==> src/rtl/ca_pkg.sv <==
// Shared constants, state encoding and neighbourhood helper for the elementary CA row stepper.
package ca_pkg;

    localparam int CA_W = 80;

    typedef enum logic [1:0] {
        ST_IDLE    = 2'd0,
        ST_COMPUTE = 2'd1,
        ST_COMMIT  = 2'd2
    } ca_state_t;

    localparam logic [7:0] RULE_30  = 8'd30;
    localparam logic [7:0] RULE_90  = 8'd90;
    localparam logic [7:0] RULE_110 = 8'd110;

    // Wolfram ordering: left neighbour is the MSB of the rule-table index.
    function automatic logic [2:0] nbr_idx(input logic l, input logic c, input logic r);
        return {l, c, r};
    endfunction

endpackage

==> src/rtl/tick_edge.sv <==
// Rising-edge detector for the prescaler square wave; zero-latency pulse, no backpressure.
// The history register resets to 1 so a level already high at reset is not taken as an edge.
module tick_edge (
    input  logic clk_in,
    input  logic rst,
    input  logic i_tick,
    output logic o_edge
);

    logic r_tick_q;

    always_ff @(posedge clk_in) begin
        if (rst) begin
            r_tick_q <= 1'b1;
        end else begin
            r_tick_q <= i_tick;
        end
    end

    assign o_edge = i_tick & ~r_tick_q;

endmodule

==> src/rtl/ca_row_stepper.sv <==
// Serial elementary-CA generation engine: one cell per clock, W+2 cycles from tick edge to committed row.
// No backpressure; tick edges arriving mid-step are dropped and flagged as a sticky overrun.
module ca_row_stepper
    import ca_pkg::*;
#(
    parameter int W     = CA_W,
    parameter int GEN_W = 16,
    parameter int WRAP  = 1
) (
    input  logic             clk_in,
    input  logic             rst,
    input  logic             tick_in,
    input  logic [7:0]       rule,
    input  logic [W-1:0]     seed,
    input  logic             load,
    input  logic             run,
    output logic [W-1:0]     row_out,
    output logic             row_valid,
    output logic             busy,
    output logic [GEN_W-1:0] gen_count,
    output logic             overrun
);

    localparam int IDX_W = (W > 1) ? $clog2(W) : 1;
    localparam logic [IDX_W-1:0] LAST_IDX = IDX_W'(W - 1);

    logic             w_edge;
    logic             w_l;
    logic             w_c;
    logic             w_r;
    logic             w_new_bit;

    ca_state_t        r_state;
    logic [IDX_W-1:0] r_idx;
    logic [W-1:0]     r_row;
    logic [W-1:0]     r_next;
    logic [7:0]       r_rule_q;
    logic [GEN_W-1:0] r_gen;
    logic             r_valid;
    logic             r_busy;
    logic             r_overrun;

    tick_edge u_tick_edge (
        .clk_in (clk_in),
        .rst    (rst),
        .i_tick (tick_in),
        .o_edge (w_edge)
    );

    // Neighbourhood of the cell being computed; the committed row is read, never the shadow.
    always_comb begin
        w_c = r_row[r_idx];
        w_l = 1'b0;
        w_r = 1'b0;
        if (r_idx == LAST_IDX) begin
            w_l = (WRAP != 0) ? r_row[0] : 1'b0;
        end else begin
            w_l = r_row[r_idx + IDX_W'(1)];
        end
        if (r_idx == '0) begin
            w_r = (WRAP != 0) ? r_row[W-1] : 1'b0;
        end else begin
            w_r = r_row[r_idx - IDX_W'(1)];
        end
        w_new_bit = r_rule_q[nbr_idx(w_l, w_c, w_r)];
    end

    always_ff @(posedge clk_in) begin
        if (rst) begin
            r_state   <= ST_IDLE;
            r_idx     <= '0;
            r_row     <= '0;
            r_next    <= '0;
            r_rule_q  <= '0;
            r_gen     <= '0;
            r_valid   <= 1'b0;
            r_busy    <= 1'b0;
            r_overrun <= 1'b0;
        end else begin
            r_valid <= 1'b0;
            if (load) begin
                // Load wins over everything, including a same-cycle tick edge.
                r_row     <= seed;
                r_gen     <= '0;
                r_valid   <= 1'b1;
                r_overrun <= 1'b0;
                r_idx     <= '0;
                r_state   <= ST_IDLE;
                r_busy    <= 1'b0;
            end else begin
                case (r_state)
                    ST_IDLE: begin
                        if (w_edge && run) begin
                            r_rule_q <= rule;
                            r_idx    <= '0;
                            r_state  <= ST_COMPUTE;
                            r_busy   <= 1'b1;
                        end
                    end
                    ST_COMPUTE: begin
                        if (w_edge) begin
                            r_overrun <= 1'b1;
                        end
                        r_next[r_idx] <= w_new_bit;
                        if (r_idx == LAST_IDX) begin
                            r_state <= ST_COMMIT;
                        end else begin
                            r_idx <= r_idx + IDX_W'(1);
                        end
                    end
                    ST_COMMIT: begin
                        if (w_edge) begin
                            r_overrun <= 1'b1;
                        end
                        r_row   <= r_next;
                        r_gen   <= r_gen + GEN_W'(1);
                        r_valid <= 1'b1;
                        r_state <= ST_IDLE;
                        r_busy  <= 1'b0;
                    end
                    default: begin
                        r_state <= ST_IDLE;
                        r_busy  <= 1'b0;
                    end
                endcase
            end
        end
    end

    assign row_out   = r_row;
    assign row_valid = r_valid;
    assign busy      = r_busy;
    assign gen_count = r_gen;
    assign overrun   = r_overrun;

endmodule

==> config.mk <==
export PLATFORM = ihp-sg13g2
export DESIGN_NAME = ca_row_stepper
export DESIGN_NICKNAME = d
export VERILOG_FILES = /design/src/rtl/ca_pkg.sv /design/src/rtl/tick_edge.sv /design/src/rtl/ca_row_stepper.sv
export SDC_FILE = /design/constraint.sdc
export NUM_CORES = 1
export LEC_CHECK = 0
export BUFFER_PORTS_ARGS = -buffer_cell sg13g2_buf_2
export CORE_MARGIN = 24
export CORE_UTILIZATION = 62
export DETAILED_ROUTE_END_ITERATION = 10
export HOLD_SLACK_MARGIN = 0.02
export PLACE_DENSITY = 0.87
export REMOVE_ABC_BUFFERS = 1
export SETUP_SLACK_MARGIN = 0.4
export SKIP_CTS_REPAIR_TIMING = 1
export SLEW_MARGIN = 20
export SYNTH_ARGS = -nofsm -noshare
export SYNTH_HDL_FRONTEND = slang
export SYNTH_HIERARCHICAL = 1
export SYNTH_SLANG_ARGS = --single-unit
export TNS_END_PERCENT = 20
==> constraint.sdc <==
create_clock -name clk_in -period 6.35 [get_ports clk_in]
set_input_delay 1.27 -clock clk_in [delete_from_list [all_inputs] [get_ports clk_in]]
set_output_delay 1.27 -clock clk_in [all_outputs]
set_load 0.05 [all_outputs]
==> run summary, run 1 <==
Outcome: complete, but fails checks
Failing checks: fanout limit
CTS sink count: 197
Max Cap Viol: 0
Slew headroom: 83.91%
Reg clk slew, reported paths: 30 ps
Sum Neg Setup Slack: 0 ps
Buf/Inv on CP: 9
Crit. Startpoint: r_idx[0]
Site row count: 49
Minimum clock period: 3658 ps
WP data required: 6590 ps
Kind of critical path: flop to flop
# setup viols final: 0
Core area: 34,850 um2
Final Hold Vio Count: 0
Synth Cell Area: 22,060 um2
Most common cell on crit path: buf_1
Seq cells post-synth: 197
WP depth: 15
Number of global-route vias before repair: 11,520
Crit-path max cell delay: 380 ps
CTS root buf: buf_8
Mean routed wirelength per cell: 28.95 um
Layout cell share with drive strength beyond 1: 17.31%
Crit path arrival time: 3900 ps
Num CTS Buffers: 49
Max Used Layer: Metal5
GR Util All Layers: 12.52%
Placer Congestion: 0.5711
Chip height: 236.6 um
Worst-margin pin slew: 403.4 ps
Synthesized area per cell: 15.87 um2
Clock buffer depth: 3
Slew Viols, Final: 0
Worst hold-check path type: flop to flop
# port buffers: 191
CTS H-tree lvls: 5
Synth Warn #: 4
Final non-filler cell total: 1,860
Critical Path Slowest Stage Cell: buf_1
Tap cell count: 0
Io pins: 192
Routed Antenna Nets: 0
First-pass GRT wire length: 81,090 um
Pin count of the biggest net entering global routing: 17
Wire length on Metal2: 25,850 um
Final worst clock skew: 13.47 ps
Drt via density: 6.252
RSZ-0062 raised after global routing: no
Iteration-0 DRC Markers: 1,049
Final wirelength: 53,850 um
Metal3 WL: 24,540 um
Synth-to-Final Area Change: 20.09%
Area after DPL: 24,960 um2
Fin nets: 1,950
DR WL Metal4: 3432 um
DRC errors left: 0
Worst setup EP type: flop
CTS tree: built
CP Cell Sequence: buf_1 -> buf_1 -> buf_1 -> buf_1 -> mux4_1 -> mux4_1 -> inv_1 -> a22oi_1 -> a221oi_1 -> mux2_2 -> buf_1 -> buf_1 -> buf_1 -> buf_1 -> a21oi_2
Worst IR drop on VDD: 0.003703 V
Drt first pass iters: 5
Diodes inserted: 0
Critical Path Start Type: flop
Cell family with most CP delay: buffers and inverters
Die area: 55,990 um2
Post-layout util: 76.02%
Commonest non-fill, non-tap cell in the layout: nand2_1
DP Wirelength: 42,270 um
Placed cells: 1,806
Yosys cell types: 34
Commonest cells after routing, fill and taps aside: 224 x nand2_1, 204 x nor2_1, 197 x dfrbpq_1, 197 x tiehi, 194 x a21oi_1
Dominant synthesized flop cell: dfrbpq_1
Min-delay src: r_rule_q[3]
Flop2flop setup slack: 2690 ps
Initial antenna violation count: 0
Power density over the cells: 116.2 nW/um2
Initial Util: 63.30%
FF-to-FF End: r_next[51]
Syn Inst Count: 1,390
Register area share after synthesis: 43.75%
Via count: 11,630
Worst-Skew Late Latency: 380 ps
Fillers: 1,498
Max Fanout on Critical Path: 8
Reg2reg path depth: 15
Final period utilization: 57.61%
Worst r2r src: r_idx[0]
Critical Path Sink: r_next[51]
Lkg Pwr: 0.6889 uW
Global route overflow: 0
Design area: 26,490 um2
Max-fanout violation count: 1
Die X: 236.6 um
Max Fclk: 273.4 MHz
layout make-up:
class                      count  area [um2]  area share, %
multi-input combinational   1043       10910          41.20
sequential                   197        9651          36.43
timing repair buffer         337        2792          10.54
clock buffer                  49        1504          5.678
tie                          197        1430          5.397
inverter                      32       174.2         0.6575
clock inverter                 5       27.22         0.1027
where the power goes:
part           total [uW]  switching, uW  internal, uW
clock                1140            392           751
combinational         196            127          68.7
sequential           1740           27.9          1710
per-layer routing:
layer / vias up / global-route usage, %
Metal5: - / 0
Metal1: 5722 / -
Metal2: 5353 / 30.12
Metal4: 4 / 0.6442
Metal3: 550 / 20.41
cell usage after synthesis, types with 2 or more instances:
library cell / count / share of area (%)
a22oi_1: 13 / 0.64
nand2_1: 224 / 7.4
a21oi_1: 194 / 8.0
a21o_1: 6 / 0.35
buf_1: 87 / 2.9
buf_4: 5 / 0.33
inv_1: 32 / 0.79
mux4_1: 42 / 7.3
o21ai_1: 108 / 4.4
tiehi: 2 / 0.066
xor2_1: 8 / 0.53
and2_1: 9 / 0.37
nand3b_1: 2 / 0.12
nor4_1: 8 / 0.39
nor2_1: 204 / 6.7
dfrbpq_1: 197 / 44
buf_8: 4 / 0.43
a221oi_1: 8 / 0.53
and3_1: 4 / 0.23
nand3_1: 26 / 1.1
mux2_1: 27 / 2.2
nand4_1: 5 / 0.25
nor3_1: 14 / 0.58
buf_16: 9 / 1.9
buf_2: 11 / 0.45
or2_1: 10 / 0.41
xnor2_1: 17 / 1.1
nor2b_1: 8 / 0.33
and4_1: 4 / 0.26
a21oi_2: 80 / 5.3
or3_1: 5 / 0.29
nand2b_1: 15 / 0.62
worst reg2reg max path, stage delays in order, from the launching register on:
cell	delay, ps
dfrbpq_1	330
buf_1	230
buf_1	220
buf_1	290
buf_1	380
mux4_1	320
mux4_1	200
inv_1	40
a22oi_1	70
a221oi_1	180
mux2_2	170
buf_1	230
buf_1	220
buf_1	250
buf_1	280
a21oi_2	100
state kept, by name (all words and copies together) (netlist names), 2 cells and up:
signal     flops
row_out       80
r_state        2
r_idx          7
r_next        80
gen_count     16
r_rule_q       8
cells by family (layout without fill, tap and decap cells):
family | after synthesis | in the layout | share of synthesized area [%]
buffers and inverters | 148 | 423 | 6.712
DFF | 197 | 197 | 43.75
and+or+nand+nor | 539 | 539 | 19.07
AOI/OAI and AO/OA | 409 | 409 | 19.20
other | 2 | 197 | 0.06580
muxes | 70 | 70 | 9.566
xor gates and xnor gates | 25 | 25 | 1.645
per-stage QoR:
stage | worst slack, ps | hold WS (ps) | power, uW
5_1_grt | 2500 | 317.1 | 3153
3_5_place_dp | 2796 | 295.8 | 1946
4_1_cts | 2750 | 306.6 | 3077
6_report | 2692 | 305.3 | 3079
2_1_floorplan | 2840 | 271.1 | 1856
3_3_place_gp | 2941 | 284.4 | 1941
worst min-delay path by stage:
stage / end / cells past startpoint / slack [ps]
floorplan: r_rule_q[0] / 2 / 270
global placement: overrun / 2 / 280
detailed placement: r_rule_q[7] / 2 / 300
CTS: r_rule_q[3] / 2 / 310
global route: r_rule_q[3] / 2 / 320
finish: r_rule_q[3] / 2 / 310
Power figures use the tool's default switching activity.
==> run 2: changes to the inputs <==
--- a/config.mk
+++ b/config.mk
@@ -7,10 +7,10 @@
 export LEC_CHECK = 0
 export BUFFER_PORTS_ARGS = -buffer_cell sg13g2_buf_2
 export CORE_MARGIN = 24
-export CORE_UTILIZATION = 62
+export CORE_UTILIZATION = 59
 export DETAILED_ROUTE_END_ITERATION = 10
 export HOLD_SLACK_MARGIN = 0.02
-export PLACE_DENSITY = 0.87
+export PLACE_DENSITY = 0.83
 export REMOVE_ABC_BUFFERS = 1
 export SETUP_SLACK_MARGIN = 0.4
 export SKIP_CTS_REPAIR_TIMING = 1
==> constraint.sdc (replaced) <==
create_clock -name clk_in -period 3.5 [get_ports clk_in]
set_input_delay 0.7 -clock clk_in [delete_from_list [all_inputs] [get_ports clk_in]]
set_output_delay 0.7 -clock clk_in [all_outputs]
set_load 0.05 [all_outputs]
==> run 2 against run 1 <==
The flow still finishes with violations (fanout limit); clock skew rose by 20 ps; clock-buffer cell count did not move; utilization shrank 3.3 points; critical path depth shrank 2; critical path type unchanged.
==> run summary, run 2 (synthesized netlist as in run 1, its figures left out) <==
Number of global-route vias before repair: 11,620
Final period utilization: 84.19%
Max Fanout on Critical Path: 8
Slew headroom: 75.04%
DR WL Metal4: 3643 um
Core area: 36,470 um2
Chip height: 241.4 um
Clock buffer depth: 3
DRC errors left: 0
Worst setup EP type: flop
Synth-to-Final Area Change: 20.18%
Worst Hold Depth: 2
Critical Path Start Type: flop
Worst-margin pin slew: 626.0 ps
FF-to-FF End: r_next[59]
# port buffers: 191
Placed cells: 1,807
Max-fanout violation count: 1
Crit path arrival time: 3190 ps
CTS root buf: buf_8
Tap cell count: 0
Max Fclk: 339.4 MHz
Worst hold-check path type: flop to flop
DP Wirelength: 42,830 um
Final worst clock skew: 33.22 ps
WP data required: 3750 ps
Metal3 WL: 24,290 um
Flop2flop setup slack: 550 ps
Area after DPL: 24,980 um2
CTS sink count: 197
Pin count of the biggest net entering global routing: 17
CTS H-tree lvls: 5
Drt via density: 6.210
Power density over the cells: 210.7 nW/um2
Lkg Pwr: 0.7756 uW
Reg2reg path depth: 13
Fillers: 1,677
Minimum clock period: 2946 ps
Kind of critical path: flop to flop
Total power draw: 5587 uW
Fin nets: 1,951
Layout cell share with drive strength beyond 1: 17.52%
Min-delay src: r_rule_q[4]
Worst min-delay path endpoint: r_rule_q[4]
Worst-Skew Late Latency: 390 ps
First-pass GRT wire length: 83,040 um
Max Cap Viol: 0
Initial antenna violation count: 0
Io pins: 192
Site row count: 50
Iteration-0 DRC Markers: 959
Routed Antenna Nets: 0
Worst IR drop on VDD: 0.006791 V
Outcome: complete, but fails checks
Final Hold Vio Count: 0
RSZ-0062 raised after global routing: yes
Failing checks: fanout limit
Commonest non-fill, non-tap cell in the layout: nand2_1
Final non-filler cell total: 1,861
# setup viols final: 0
GR Util All Layers: 12.29%
Die X: 241.4 um
Global route overflow: 0
Final wirelength: 54,510 um
Design area: 26,510 um2
Reg clk slew, reported paths: 30 ps
Mean routed wirelength per cell: 29.29 um
Commonest cells after routing, fill and taps aside: 224 x nand2_1, 204 x nor2_1, 197 x dfrbpq_1, 197 x tiehi
Num CTS Buffers: 49
Drt first pass iters: 7
Initial Util: 60.49%
Worst r2r src: r_idx[0]
Wire length on Metal2: 26,390 um
Placer Congestion: 0.5657
Diodes inserted: 0
CTS tree: built
Via count: 11,560
Slew Viols, Final: 0
Die area: 58,250 um2
## run 2: how the worst max path moves through the flow
| stage | startpoint | end | slack, ps | cells past startpoint |
|---|---|---|---|---|
| 5_1_grt | r_idx[3] | r_next[59] | 370 | 14 |
| 3_5_place_dp | r_idx[0] | r_next[69] | 610 | 13 |
| 3_3_place_gp | r_idx[0] | r_next[75] | 720 | 13 |
| 6_report | r_idx[0] | r_next[59] | 550 | 13 |
| 2_1_floorplan | r_idx[0] | r_next[78] | -10 | 9 |
| 4_1_cts | r_idx[0] | r_next[65] | 580 | 13 |
## run 2: critical path, stage by stage, from the launching register on
cell,delay [ps]
dfrbpq_1,200
buf_1,220
buf_1,290
buf_1,300
mux4_1,300
mux4_1,200
nand3_1,50
a21o_1,110
o21ai_1,130
mux4_1,250
mux2_2,210
buf_4,180
buf_1,260
a21oi_2,100
## run 2: area by class of cell
class / count / area (um2) / area share [%]
tie cells: 197 / 1430 / 5.393
inverters: 32 / 174.2 / 0.6570
multi-input cells: 1043 / 10910 / 41.16
repair buffers: 338 / 2812 / 10.61
clock buffers: 49 / 1504 / 5.673
clock inverters: 5 / 27.22 / 0.1027
flip-flops and latches: 197 / 9651 / 36.40
## run 2: report_power, final
part	total (uW)	internal [uW]	switching (uW)
Sequential	3160	3110	52.4
Clock	2070	1360	709
Combinational	357	125	231
## run 2: through the flow
step | TNS (ps) | hold WS [ps] | setup WS [ps] | util (%)
3_5_place_dp | 0 | 297.2 | 613.0 | 68.49
3_3_place_gp | 0 | 281.7 | 723.1 | 68.49
6_report | 0 | 304.1 | 553.5 | 72.70
4_1_cts | 0 | 307.5 | 576.5 | 72.69
2_1_floorplan | -503.8 | 271.1 | -10.35 | -
5_1_grt | 0 | 329.4 | 374.6 | 72.70
## run 2: per-layer routing
metal	up-vias	GRT usage [%]	share of wire (%)
Metal3	576	19.84	45
Metal2	5218	29.75	48
Metal4	23	0.6048	6.7
Metal5	-	0.02974	0.34
Metal1	5739	-	-
==> run 3: changes to the inputs <==
==> constraint.sdc (replaced) <==
create_clock -name clk_in -period 3 [get_ports clk_in]
set_input_delay 0.6 -clock clk_in [delete_from_list [all_inputs] [get_ports clk_in]]
set_output_delay 0.6 -clock clk_in [all_outputs]
set_load 0.05 [all_outputs]
==> run 3 against run 2 <==
The flow still finishes with violations (fanout limit); clock skew fell by 27 ps; combinational power rose by 16%; sequential power rose by 16%; non-clock buffer count rose by 7; largest power group unchanged; via count fell by 0.12%; critical path type unchanged; wire length fell by 0.11%; highest routed layer unchanged; first-iteration DRC count rose by 3.3%; sequential share of layout area fell by 0.12 points; cell count rose by 0.38%; register-to-register slack got worse by 90 ps; design area rose by 0.34%.
==> run summary, run 3 (synthesized netlist as in run 1, its figures left out) <==
Area after DPL: 25,020 um2
Slew Viols, Final: 0
Sum Neg Setup Slack: 0 ps
CTS H-tree lvls: 5
Kind of critical path: flop to flop
Worst-Skew Late Latency: 380 ps
CTS tree: built
Post-layout util: 72.95%
Core area: 36,470 um2
Flop2flop setup slack: 470 ps
Multi-input logic area: 10,910 um2
Final WS setup: 466.9 ps
DP Wirelength: 43,020 um
Power density over the cells: 244.6 nW/um2
Synth-to-Final Area Change: 20.60%
Site row count: 50
Placer Congestion: 0.5659
Lkg Pwr: 0.7666 uW
Reg2reg path depth: 13
Via count: 11,540
# setup viols final: 0
Die X: 241.4 um
Max-fanout violation count: 1
GR Util All Layers: 12.24%
# port buffers: 191
CTS sink count: 197
Drt first pass iters: 5
Worst hold-check path type: flop to flop
Iteration-0 DRC Markers: 991
Io pins: 192
Clock buffer depth: 3
Design area: 26,600 um2
Minimum clock period: 2533 ps
Initial antenna violation count: 0
Die area: 58,250 um2
Slew headroom: 83.97%
Mean routed wirelength per cell: 29.15 um
Drt via density: 6.179
Final Hold Vio Count: 0
Critical Path Start Type: flop
Wire length on Metal2: 26,820 um
Commonest cells after routing, fill and taps aside: 224 x nand2_1, 204 x nor2_1, 204 x buf_2
Layout cell share with drive strength beyond 1: 18.15%
Worst IR drop on VDD: 0.01337 V
Worst setup EP type: flop
Diodes inserted: 0
Reg clk slew, reported paths: 30 ps
Fin nets: 1,958
Initial Util: 60.49%
DRC errors left: 0
Commonest non-fill, non-tap cell in the layout: nand2_1
Final period utilization: 84.44%
WP data required: 3250 ps
First-pass GRT wire length: 82,710 um
Max Fanout on Critical Path: 8
RSZ-0062 raised after global routing: yes
Metal3 WL: 24,200 um
CTS root buf: buf_8
Max Cap Viol: 0
Failing checks: fanout limit
Pin count of the biggest net entering global routing: 17
Final worst clock skew: 5.825 ps
Outcome: complete, but fails checks
Num CTS Buffers: 49
Tap cell count: 0
Worst r2r src: r_idx[1]
Crit. Startpoint: r_idx[1]
Fillers: 1,691
Pre-CTS setup slack: 328.5 ps
Number of global-route vias before repair: 11,510
Crit path arrival time: 2790 ps
Final wirelength: 54,450 um
Global route overflow: 0
Worst-margin pin slew: 401.9 ps
FF-to-FF End: r_next[63]
DR WL Metal4: 3322 um
Chip height: 241.4 um
Max Fclk: 394.8 MHz
Critical Path Sink: r_next[63]
Routed Antenna Nets: 0
Register Area: 9651 um2
## run 3: changes by cell type in the layout (fill, tap and decap cells not counted), sizes merged
cell / change
buf: +7
## run 3: worst min path at each step
stage	from	to	slack, ps	depth (start not counted)
floorplan	r_rule_q[0]	r_rule_q[0]	270	2
global placement	overrun	overrun	280	2
detailed placement	overrun	overrun	290	2
CTS	overrun	overrun	300	2
global route	overrun	overrun	310	2
finish	overrun	overrun	300	2
## run 3: per-layer routing
layer	part of all wire, %	GRT usage [%]	vias to the layer above
Metal1	-	-	5754
Metal2	49	30.09	5238
Metal3	44	19.51	529
Metal4	6.1	0.4928	21
Metal5	0.19	0	-
## run 3: metrics by stage
stage / power (uW) / hold slack, ps / std cells
final: 6506 / 297.9 / 1868
after global routing: 6669 / 312.5 / 1868
after CTS: 6508 / 297.4 / 1868
after detailed placement: 4119 / 286.6 / 1814
after global placement: 4111 / 282.9 / 1814
after floorplan: 3928 / 271.1 / 1469
## run 3: layout make-up
class / count / share of cell area, %
multi-input combinational: 1043 / 41.02
sequential: 197 / 36.28
timing repair buffer: 345 / 10.91
clock buffer: 49 / 5.654
tie: 197 / 5.374
inverter: 32 / 0.6548
clock inverter: 5 / 0.1023
## run 3: report_power, final
part | total (uW) | internal, uW | switching [uW]
combinational | 415 | 146 | 268
sequential | 3680 | 3620 | 60.7
clock | 2410 | 1590 | 818
total | 6510 | 5360 | 1150
## run 3: worst max-delay path: stages, from the launching register on
cell	delay, ps
dfrbpq_1	200
buf_1	200
buf_1	280
buf_1	260
mux4_1	140
mux4_1	160
nand3_1	80
a21o_1	120
o21ai_1	110
mux4_1	290
mux2_2	140
buf_2	150
buf_1	170
a21oi_2	90
